## src/rtl/controle_multiciclo_if.sv

```systemverilog
// Control-unit <-> datapath/ALU signal bundle for the multicycle MIPS core.
interface controle_multiciclo_if;
    // Instruction fields and status flags into the controller
    logic [5:0] opcode;
    logic [5:0] funct;
    logic       mem_pronto;
    logic       zero;
    logic       branchAtivo;

    // ALU control, datapath strobes, mux selects and status out of the controller
    logic [3:0] S;
    logic       Enable;
    logic       branch;
    logic       PCWrite;
    logic       IRWrite;
    logic       MemRead;
    logic       MemWrite;
    logic       RegWrite;
    logic       RegDst;
    logic       MemtoReg;
    logic       ALUSrcA;
    logic [1:0] ALUSrcB;
    logic [1:0] PCSource;
    logic [3:0] estado;
    logic       erro;

    modport master (
        input  opcode, funct, mem_pronto, zero, branchAtivo,
        output S, Enable, branch, PCWrite, IRWrite, MemRead, MemWrite, RegWrite,
               RegDst, MemtoReg, ALUSrcA, ALUSrcB, PCSource, estado, erro
    );

    modport slave (
        output opcode, funct, mem_pronto, zero, branchAtivo,
        input  S, Enable, branch, PCWrite, IRWrite, MemRead, MemWrite, RegWrite,
               RegDst, MemtoReg, ALUSrcA, ALUSrcB, PCSource, estado, erro
    );
endinterface

```

## src/rtl/controle_multiciclo.sv

```systemverilog
// Multicycle MIPS control unit: fetch/decode/execute/memory/write-back sequencer
// driving ALU control and datapath strobes. Synchronous active-low reset.
module controle_multiciclo (
    input  logic                  clock,
    input  logic                  reset,
    controle_multiciclo_if.master bus
);
    localparam int unsigned ULA_W = 4;

    typedef enum logic [3:0] {
        BUSCA      = 4'd0,
        DECODIFICA = 4'd1,
        EXEC_R     = 4'd2,
        EXEC_I     = 4'd3,
        ENDERECO   = 4'd4,
        LE_MEM     = 4'd5,
        ESC_MEM    = 4'd6,
        ESC_REG    = 4'd7,
        DESVIO     = 4'd8,
        SALTO      = 4'd9,
        ERRO       = 4'd15
    } estado_t;

    estado_t            state_q;
    logic [ULA_W-1:0]   op_ula_q;
    logic               erro_q;
    logic               rdst_q;   // write-back targets rd (R-type)
    logic               mtor_q;   // load: memory data to register, and picks LE_MEM after ENDERECO

    estado_t            dec_state;
    logic [ULA_W-1:0]   dec_op;
    logic               dec_rdst;
    logic               dec_mtor;

    // The zero flag is informational only for this controller
    logic unused_zero;
    assign unused_zero = bus.zero;

    // Instruction decode from opcode/funct; only consumed in DECODIFICA
    always_comb begin
        dec_state = ERRO;
        dec_op    = '0;
        dec_rdst  = 1'b0;
        dec_mtor  = 1'b0;
        case (bus.opcode)
            6'b000000: begin
                dec_state = EXEC_R;
                dec_rdst  = 1'b1;
                case (bus.funct)
                    6'b100000: dec_op = 4'b0000;
                    6'b100010: dec_op = 4'b0001;
                    6'b011000: dec_op = 4'b0010;
                    6'b011010: dec_op = 4'b0011;
                    6'b100100: dec_op = 4'b0100;
                    6'b100101: dec_op = 4'b0101;
                    6'b100111: dec_op = 4'b0110;
                    6'b101010: dec_op = 4'b1010;
                    default:   dec_state = ERRO;
                endcase
            end
            6'b001000: dec_state = EXEC_I;
            6'b100011: begin
                dec_state = ENDERECO;
                dec_mtor  = 1'b1;
            end
            6'b101011: dec_state = ENDERECO;
            6'b000100: begin
                dec_state = DESVIO;
                dec_op    = 4'b0111;
            end
            6'b000111: begin
                dec_state = DESVIO;
                dec_op    = 4'b1000;
            end
            6'b000110: begin
                dec_state = DESVIO;
                dec_op    = 4'b1001;
            end
            6'b000010: dec_state = SALTO;
            default:   dec_state = ERRO;
        endcase
    end

    // State sequencing plus per-instruction context latched at decode
    always_ff @(posedge clock) begin
        if (!reset) begin
            state_q  <= BUSCA;
            op_ula_q <= '0;
            erro_q   <= 1'b0;
            rdst_q   <= 1'b0;
            mtor_q   <= 1'b0;
        end else begin
            case (state_q)
                BUSCA:      if (bus.mem_pronto) state_q <= DECODIFICA;
                DECODIFICA: begin
                    state_q  <= dec_state;
                    op_ula_q <= dec_op;
                    rdst_q   <= dec_rdst;
                    mtor_q   <= dec_mtor;
                    if (dec_state == ERRO) erro_q <= 1'b1;
                end
                EXEC_R,
                EXEC_I:     state_q <= ESC_REG;
                ENDERECO:   state_q <= mtor_q ? LE_MEM : ESC_MEM;
                LE_MEM:     if (bus.mem_pronto) state_q <= ESC_REG;
                ESC_MEM:    if (bus.mem_pronto) state_q <= BUSCA;
                ESC_REG,
                DESVIO,
                SALTO:      state_q <= BUSCA;
                ERRO:       state_q <= ERRO;
                default:    state_q <= BUSCA;
            endcase
        end
    end

    // Output decode from the current state; everything held at 0 while reset is low
    always_comb begin
        bus.S        = '0;
        bus.Enable   = 1'b0;
        bus.branch   = 1'b0;
        bus.PCWrite  = 1'b0;
        bus.IRWrite  = 1'b0;
        bus.MemRead  = 1'b0;
        bus.MemWrite = 1'b0;
        bus.RegWrite = 1'b0;
        bus.RegDst   = 1'b0;
        bus.MemtoReg = 1'b0;
        bus.ALUSrcA  = 1'b0;
        bus.ALUSrcB  = 2'b00;
        bus.PCSource = 2'b00;
        bus.estado   = '0;
        bus.erro     = 1'b0;
        if (reset) begin
            bus.estado = 4'(state_q);
            bus.erro   = erro_q;
            case (state_q)
                BUSCA: begin
                    bus.MemRead = 1'b1;
                    bus.Enable  = 1'b1;
                    bus.S       = 4'b1011;
                    bus.ALUSrcB = 2'b11;
                    bus.IRWrite = bus.mem_pronto;
                    bus.PCWrite = bus.mem_pronto;
                end
                EXEC_R: begin
                    bus.Enable  = 1'b1;
                    bus.S       = op_ula_q;
                    bus.ALUSrcA = 1'b1;
                end
                EXEC_I: begin
                    bus.Enable  = 1'b1;
                    bus.S       = op_ula_q;
                    bus.ALUSrcA = 1'b1;
                    bus.ALUSrcB = 2'b01;
                end
                ENDERECO: begin
                    bus.Enable  = 1'b1;
                    bus.ALUSrcA = 1'b1;
                    bus.ALUSrcB = 2'b01;
                end
                LE_MEM:  bus.MemRead  = 1'b1;
                ESC_MEM: bus.MemWrite = 1'b1;
                ESC_REG: begin
                    bus.RegWrite = 1'b1;
                    bus.RegDst   = rdst_q;
                    bus.MemtoReg = mtor_q;
                end
                DESVIO: begin
                    bus.Enable   = 1'b1;
                    bus.branch   = 1'b1;
                    bus.S        = op_ula_q;
                    bus.ALUSrcA  = 1'b1;
                    bus.PCSource = 2'b01;
                    bus.PCWrite  = bus.branchAtivo;
                end
                SALTO: begin
                    bus.PCWrite  = 1'b1;
                    bus.PCSource = 2'b10;
                end
                default: ;
            endcase
        end
    end
endmodule

```

## src/flat_wrapper.sv

```systemverilog
// flat-port wrapper written by rule: the top's interface ports become plain ports
module controle_multiciclo_flat 
  (clock, reset, bus_opcode, bus_funct, bus_mem_pronto, bus_zero, bus_branchAtivo, bus_S, bus_Enable, bus_branch, bus_PCWrite, bus_IRWrite, bus_MemRead, bus_MemWrite, bus_RegWrite, bus_RegDst, bus_MemtoReg, bus_ALUSrcA, bus_ALUSrcB, bus_PCSource, bus_estado, bus_erro);
  controle_multiciclo_if bus_i ();
  input  logic clock;
  input  logic reset;
  input wire logic [$bits(bus_i.opcode)-1:0] bus_opcode;
  input wire logic [$bits(bus_i.funct)-1:0] bus_funct;
  input wire logic [$bits(bus_i.mem_pronto)-1:0] bus_mem_pronto;
  input wire logic [$bits(bus_i.zero)-1:0] bus_zero;
  input wire logic [$bits(bus_i.branchAtivo)-1:0] bus_branchAtivo;
  output wire logic [$bits(bus_i.S)-1:0] bus_S;
  output wire logic [$bits(bus_i.Enable)-1:0] bus_Enable;
  output wire logic [$bits(bus_i.branch)-1:0] bus_branch;
  output wire logic [$bits(bus_i.PCWrite)-1:0] bus_PCWrite;
  output wire logic [$bits(bus_i.IRWrite)-1:0] bus_IRWrite;
  output wire logic [$bits(bus_i.MemRead)-1:0] bus_MemRead;
  output wire logic [$bits(bus_i.MemWrite)-1:0] bus_MemWrite;
  output wire logic [$bits(bus_i.RegWrite)-1:0] bus_RegWrite;
  output wire logic [$bits(bus_i.RegDst)-1:0] bus_RegDst;
  output wire logic [$bits(bus_i.MemtoReg)-1:0] bus_MemtoReg;
  output wire logic [$bits(bus_i.ALUSrcA)-1:0] bus_ALUSrcA;
  output wire logic [$bits(bus_i.ALUSrcB)-1:0] bus_ALUSrcB;
  output wire logic [$bits(bus_i.PCSource)-1:0] bus_PCSource;
  output wire logic [$bits(bus_i.estado)-1:0] bus_estado;
  output wire logic [$bits(bus_i.erro)-1:0] bus_erro;
  assign bus_i.opcode = bus_opcode;
  assign bus_i.funct = bus_funct;
  assign bus_i.mem_pronto = bus_mem_pronto;
  assign bus_i.zero = bus_zero;
  assign bus_i.branchAtivo = bus_branchAtivo;
  assign bus_S = bus_i.S;
  assign bus_Enable = bus_i.Enable;
  assign bus_branch = bus_i.branch;
  assign bus_PCWrite = bus_i.PCWrite;
  assign bus_IRWrite = bus_i.IRWrite;
  assign bus_MemRead = bus_i.MemRead;
  assign bus_MemWrite = bus_i.MemWrite;
  assign bus_RegWrite = bus_i.RegWrite;
  assign bus_RegDst = bus_i.RegDst;
  assign bus_MemtoReg = bus_i.MemtoReg;
  assign bus_ALUSrcA = bus_i.ALUSrcA;
  assign bus_ALUSrcB = bus_i.ALUSrcB;
  assign bus_PCSource = bus_i.PCSource;
  assign bus_estado = bus_i.estado;
  assign bus_erro = bus_i.erro;
  controle_multiciclo u_core (.clock(clock), .reset(reset), .bus(bus_i));
endmodule
```

## config.mk

```make
export PLATFORM = asap7
export DESIGN_NAME = controle_multiciclo_flat
export DESIGN_NICKNAME = d
export VERILOG_FILES = /design/src/rtl/controle_multiciclo_if.sv /design/src/rtl/controle_multiciclo.sv /design/src/flat_wrapper.sv
export SDC_FILE = /design/constraint.sdc
export NUM_CORES = 1
export LEC_CHECK = 0
export BUFFER_PORTS_ARGS = -buffer_cell BUFx2_ASAP7_75t_R
export CORE_ASPECT_RATIO = 1.2
export CORE_MARGIN = 1
export CORE_UTILIZATION = 58
export CORNER = WC
export DETAILED_ROUTE_END_ITERATION = 6
export HOLD_SLACK_MARGIN = 6.0
export PLACE_DENSITY = 0.95
export SLEW_MARGIN = 20
export SYNTH_ARGS = -nofsm -noshare
export SYNTH_HDL_FRONTEND = slang
export SYNTH_SLANG_ARGS = --single-unit
```

## constraint.sdc

```tcl
# times in ps, capacitances in fF
create_clock -name clock -period 1000 [get_ports clock]
set_input_delay 100 -clock clock [delete_from_list [all_inputs] [get_ports clock]]
set_output_delay 100 -clock clock [all_outputs]
set_load 5 [all_outputs]
```

==> flow_summary.ini, run 1 <==
[status]
status = finished, final reports clean

[worst_setup_path]
reg2regPathDepth = 5
critPathKind = flop to output pin
arrival_ps = 500
r2r_end = u_core.state_q[1]$_SDFFE_PN0P_
critPathRequiredTime_ps = 900
reg2reg_from = u_core.state_q[0]$_SDFFE_PN0P_
cp_max_fo = 14
setup.worst_path.start = u_core.state_q[0]$_SDFFE_PN0P_
rrSetupSlack_ps = 539
cp-start-kind = flop
cp-end-kind = output pin

[floorplanning]
die_area_um2 = 59.6
row_count = 22
fp.dieH_um = 8.26
start_util_pct = 61.6
core_um2 = 30.8
chipWidth_um = 7.22
ios = 40

[routing]
viasPerCell = 6.37
drt_iter0_drc = 45
wl_m3_um = 215
m2_length_um = 120
drc = 0
detail_route.wl_per_cell_um = 1.61
m4WireLength_um = 40
dr_total_vias = 1536
ant_nets = 0
drt-pass1-iter-count = 3
wirelength_um = 389

[sta]
finalSetupTns_ps = 0
max_clock_freq_mhz = 1670
worst_pin_slew_ps = 205
hold_viol = 0
fin_crit_ps = 600
skew_ps = 4.31
relSlewSlack_pct = 36.0
fin_crit_sh_pct = 60.0
setup_viol = 0
rsz0062_at_grt = false
slew_viol_final = 0
hold_slack_ps = 105

[global_route]
grt_max_degree = 21
grt_pass1_vias = 1508
grt_pass1_wl_um = 650
grt_overflow_total = 0
globalRouteTotalUtil_pct = 8.37

[power]
clockPowerShare_pct = 7.7
switchingPower_mw = 0.0408
swShare_pct = 47.8
p_seq_share_pct = 24.0
p_per_area_mw_per_mm2 = 3880
power_frac_comb_pct = 68.4
ir_drop_mv = 2.21
intPower_mw = 0.0442
power.total_mw = 0.0852
p_leak_nw = 284

[min_path]
hp-start = reset
hold-path-endpoint = u_core.op_ula_q[1]$_SDFFE_PN0P_
min_path_type = input pin to flop
hold_depth = 2

[final_layout]
layout_commonest_cell = BUFx2
design_area_um2 = 22.0
area_delta_synth_final_pct = 16.0
antenna_cells = 0
drive_gt1_share_pct = 53.3
final_cell_mix = BUFx2 (42), AND2x2 (19), INVx1 (16), NOR2x1 (13)
fin_nets = 215
num-fill-cells = 183

[yosys]
yosys_warnings = 1
synthTopCellsByArea = DFFHQNx1 (17%), AND2x2 (8.8%), NOR2x1 (6.0%)
syn_area_per_cell_um2 = 0.113
ys_seq_area_share_pct = 16.9
netlist_instances = 168
synth_fp_nets = 185
synth_top_area_share_pct = 16.9
ys_types = 38
ys_ff_latch = 11
yosys.area.top_type = DFFHQNx1
syn-cell-area_um2 = 19.0

[clock_tree]
clockBufferDepth = 2
cts_root_buffer = BUFx2
ctsHoldBuffers = 0
cts_tree = built
h-tree-depth = 1
cts_made_buffers = 3
cts.sinks = 11
postCtsSetupBuffers = 0
clock_latency_ps = 60
cts_resized = 0
clk_pin_slew_ps = 33

[placement]
port_buffers = 38
placed_area_um2 = 21.7
place_congestion = 0.495
dp_hpwl_um = 326

[flow_run]
drv_cap = 0
-- layout make-up --
cell class                 instances  area [µm²]  share of cell area, %
multi-input combinational        125        13.5                   61.4
sequential                        11        3.21                   14.6
timing repair buffer              38        2.77                   12.6
tap                               44        1.28                   5.84
inverter                          19       0.933                   4.24
clock buffer                       4       0.292                   1.33
-- worst max-delay path by stage --
stage / end / slack (ps)
2_1_floorplan: bus_PCWrite / 521
5_1_grt: bus_PCWrite / 384
6_report: bus_PCWrite / 400
4_1_cts: bus_PCWrite / 402
3_5_place_dp: bus_PCWrite / 473
3_3_place_gp: bus_PCWrite / 480
-- power groups by stage --
stage / sequential [mW] / clock (mW) / combinational, mW
6_report: 0.0204 / 0.00654 / 0.0582
5_1_grt: 0.0206 / 0.00688 / 0.0605
4_1_cts: 0.0203 / 0.00654 / 0.0582
3_5_place_dp: 0.0207 / 0 / 0.0582
3_3_place_gp: 0.0205 / 0 / 0.0571
2_1_floorplan: 0.0166 / 0 / 0.0572
-- per-stage QoR --
step / cells / utilization, % / setup WS [ps]
final: 241 / 71.4 / 400
after global routing: 241 / 71.4 / 384
after CTS: 241 / 71.4 / 402
after detailed placement: 237 / 70.5 / 473
after global placement: 237 / 70.5 / 480
after floorplan: 168 / - / 521
-- worst max-delay path, stage by stage (launching register included) --
cell and delay, ps:
DFFHQNx1 156, NAND2x2 68, OR3x2 58, INVx2 16, AND2x2 31, AO21x1 32
OR2x2 34, BUFx2 41
-- sequential cells by signal, indices dropped and copies added, names as in the netlist --
register	flops
u_core.op_ula_q	4
u_core.state_q	4
u_core.erro_q	1
u_core.mtor_q	1
u_core.rdst_q	1
-- cell usage after synthesis (all sizes together) --
library cell,number
AND2,21
AND3,7
AND4,4
AND5,1
AO21,9
AO22,2
AO32,1
AOI21,3
BUF,13
DFFHQN,11
INV,19
MAJ,1
NAND2,6
NAND3,2
NOR2,13
OA21,11
OA211,9
OA22,1
OA31,4
OA33,1
OAI21,8
OAI22,1
OR2,5
OR3,6
OR4,5
OR5,1
XNOR2,3
-- metal layers --
layer	vias to the layer above	share of wire, %	track usage [%]
M1	640	-	-
M2	793	31	15.0
M3	90	55	19.5
M4	13	10	2.44
M5	0	3.1	3.05
M6	0	0	0
M7	-	0	0
-- kinds of logic (layout without fill, tap and decap cells) --
kind of cell,count (synthesis),count (layout),share of synthesized area [%]
buf+inv,32,61,11.8
fa+ha+maj,1,1,0.692
compound gates,50,50,31.3
simple gates,71,71,36.6
flops,11,11,16.9
xor+xnor,3,3,2.62
Note: power is estimated with default switching activity, not from simulation.
==> run 2: changes to the inputs <==
CORE_UTILIZATION = 54   (was 58)
PLACE_DENSITY = 0.92   (was 0.95)
clock period = 590 ps   (was 1000 ps; I/O delays follow)
==> run 2 against run 1 <==
  * Clock power is 65% higher
  * Final cell count is 2.5% higher
  * Critical path depth stayed put
  * Die area is 5.5% higher
  * Design area is 1.6% higher
  * Register-to-register slack worse by 400 ps
  * Largest cell class unchanged
  * Sequential share of layout area is 0.23 points lower
  * Via count is 0.72% lower
  * Wire length is 5.1% lower
  * Critical endpoint unchanged
  * Clock skew is 0.059 ps higher
  * Global-route usage is 0.86 points lower
  * Total power is 70% higher
==> flow_summary.ini, run 2 (same netlist as run 1, synthesis figures left out) <==
[status]
status = finished, final reports clean

[placement]
pre_cts_ws_ps = 139
place_congestion = 0.519
dp_hpwl_um = 310
port_buffers = 38

[power]
swShare_pct = 47.6
switchingPower_mw = 0.0691
p_seq_share_pct = 19.3
clockPowerShare_pct = 7.4
intPower_mw = 0.0758
p_leak_nw = 289
ir_drop_mv = 3.92
p_per_area_mw_per_mm2 = 6500
power_frac_comb_pct = 73.2

[routing]
wirelength_um = 369
dr_total_vias = 1525
detail_route.wl_per_cell_um = 1.49
viasPerCell = 6.17
m2_length_um = 127
ant_nets = 0
drt-pass1-iter-count = 4
drt_iter0_drc = 11
drc = 0
wl_m3_um = 199
m4WireLength_um = 33

[final_layout]
fin_nets = 219
area_delta_synth_final_pct = 17.8
final_cell_mix = BUFx2 (46), AND2x2 (19), INVx1 (16), NOR2x1 (13)
layout_commonest_cell = BUFx2
drive_gt1_share_pct = 54.2
antenna_cells = 0
largestRegisters = u_core.op_ula_q: 4 flops, u_core.state_q: 4 flops
num-fill-cells = 194

[floorplanning]
ios = 40
die_area_um2 = 62.9
start_util_pct = 57.1
core_um2 = 33.2
fp.dieH_um = 8.49
chipWidth_um = 7.41
row_count = 23

[worst_setup_path]
cp_cell_sequence = NAND2x2, OR3x2, INVx2, AND2x2, AO21x1, OR2x2, BUFx2
cp-end-kind = output pin
critPathKind = flop to output pin
cp_max_fo = 7
reg2reg_from = u_core.state_q[1]$_SDFFE_PN0P_
r2r_end = u_core.erro_q$_SDFFE_PN0P_
crit_slowest_cell = DFFHQNx1
critPathRequiredTime_ps = 531
slowest_delay_ps = 138
setup.worst_path.start = u_core.state_q[1]$_SDFFE_PN0P_
reg2regPathDepth = 5
cp-start-kind = flop
arrival_ps = 460
rrSetupSlack_ps = 135

[sta]
fin_crit_ps = 519
fin_crit_sh_pct = 88.0
setup_ws_ps = 70.6
relSlewSlack_pct = 55.9
rsz0062_at_grt = false
setup_viol = 0
skew_ps = 4.36
worst_pin_slew_ps = 141
slew_viol_final = 0
hold_viol = 0
max_clock_freq_mhz = 1930
finalSetupTns_ps = 0

[global_route]
grt_pass1_wl_um = 603
grt_overflow_total = 0
globalRouteTotalUtil_pct = 7.51
grt_max_degree = 21
grt_pass1_vias = 1463

[clock_tree]
h-tree-depth = 1
cts_root_buffer = BUFx2
clockBufferDepth = 2
clk_pin_slew_ps = 31
clock_latency_ps = 59
cts_made_buffers = 3
ctsHoldBuffers = 0
postCtsSetupBuffers = 0
cts.sinks = 11
cts_tree = built
cts_resized = 0

[min_path]
hold_depth = 2
min_path_type = input pin to flop
hold-path-endpoint = u_core.op_ula_q[3]$_SDFFE_PN0P_
hp-start = reset

[flow_run]
drv_cap = 0
run 2: layout make-up:
type / count / area [µm²] / share of cell area, %
Multi-Input combinational cell: 125 / 13.5 / 60.4
Inverter: 19 / 0.933 / 4.18
Tap cell: 46 / 1.34 / 6.01
Clock buffer: 4 / 0.292 / 1.31
Timing Repair Buffer: 42 / 3.06 / 13.7
Sequential cell: 11 / 3.21 / 14.4
run 2: critical path, delay by kind of cell, from the launching register on:
kind                   cells  cell delay, ps
AOI/OAI and AO/OA          1              23
DFF                        1             138
buffers and inverters      2              57
and+or+nand+nor            4             181
run 2: power by group through the flow:
stage / logic, mW / clock network [mW] / registers, mW
final: 0.106 / 0.0108 / 0.0281
after global routing: 0.111 / 0.0113 / 0.0284
after CTS: 0.107 / 0.0108 / 0.0281
after global placement: 0.105 / 0 / 0.0287
after floorplan: 0.0969 / 0 / 0.0281
after detailed placement: 0.106 / 0 / 0.0288
run 2: per-layer routing:
layer	GRT usage (%)	up-vias	share of wire, %
M6	0	0	0
M2	13.0	785	34
M4	2.23	15	8.9
M5	2.69	0	2.4
M3	17.9	77	54
M1	-	648	-
M7	0	-	0
run 2: how the worst max path moves through the flow:
stage | end | slack (ps) | depth (start not counted)
6_report | bus_PCWrite | 71 | 7
5_1_grt | bus_PCWrite | 56 | 7
4_1_cts | bus_PCWrite | 71 | 7
3_5_place_dp | u_core.erro_q$_SDFFE_PN0P_ | 139 | 5
3_3_place_gp | bus_PCWrite | 143 | 7
2_1_floorplan | bus_PCWrite | 152 | 6
run 2: through the flow:
stage / utilization (%) / hold slack, ps / cell area [µm²] / power, mW / std cells
floorplan: - / 99.2 / 19.0 / 0.125 / 168
global placement: 66.4 / 106 / 22.0 / 0.134 / 243
detailed placement: 66.4 / 110 / 22.0 / 0.135 / 243
CTS: 67.3 / 64.0 / 22.3 / 0.145 / 247
global route: 67.3 / 65.8 / 22.3 / 0.150 / 247
finish: 67.3 / 63.6 / 22.3 / 0.145 / 247
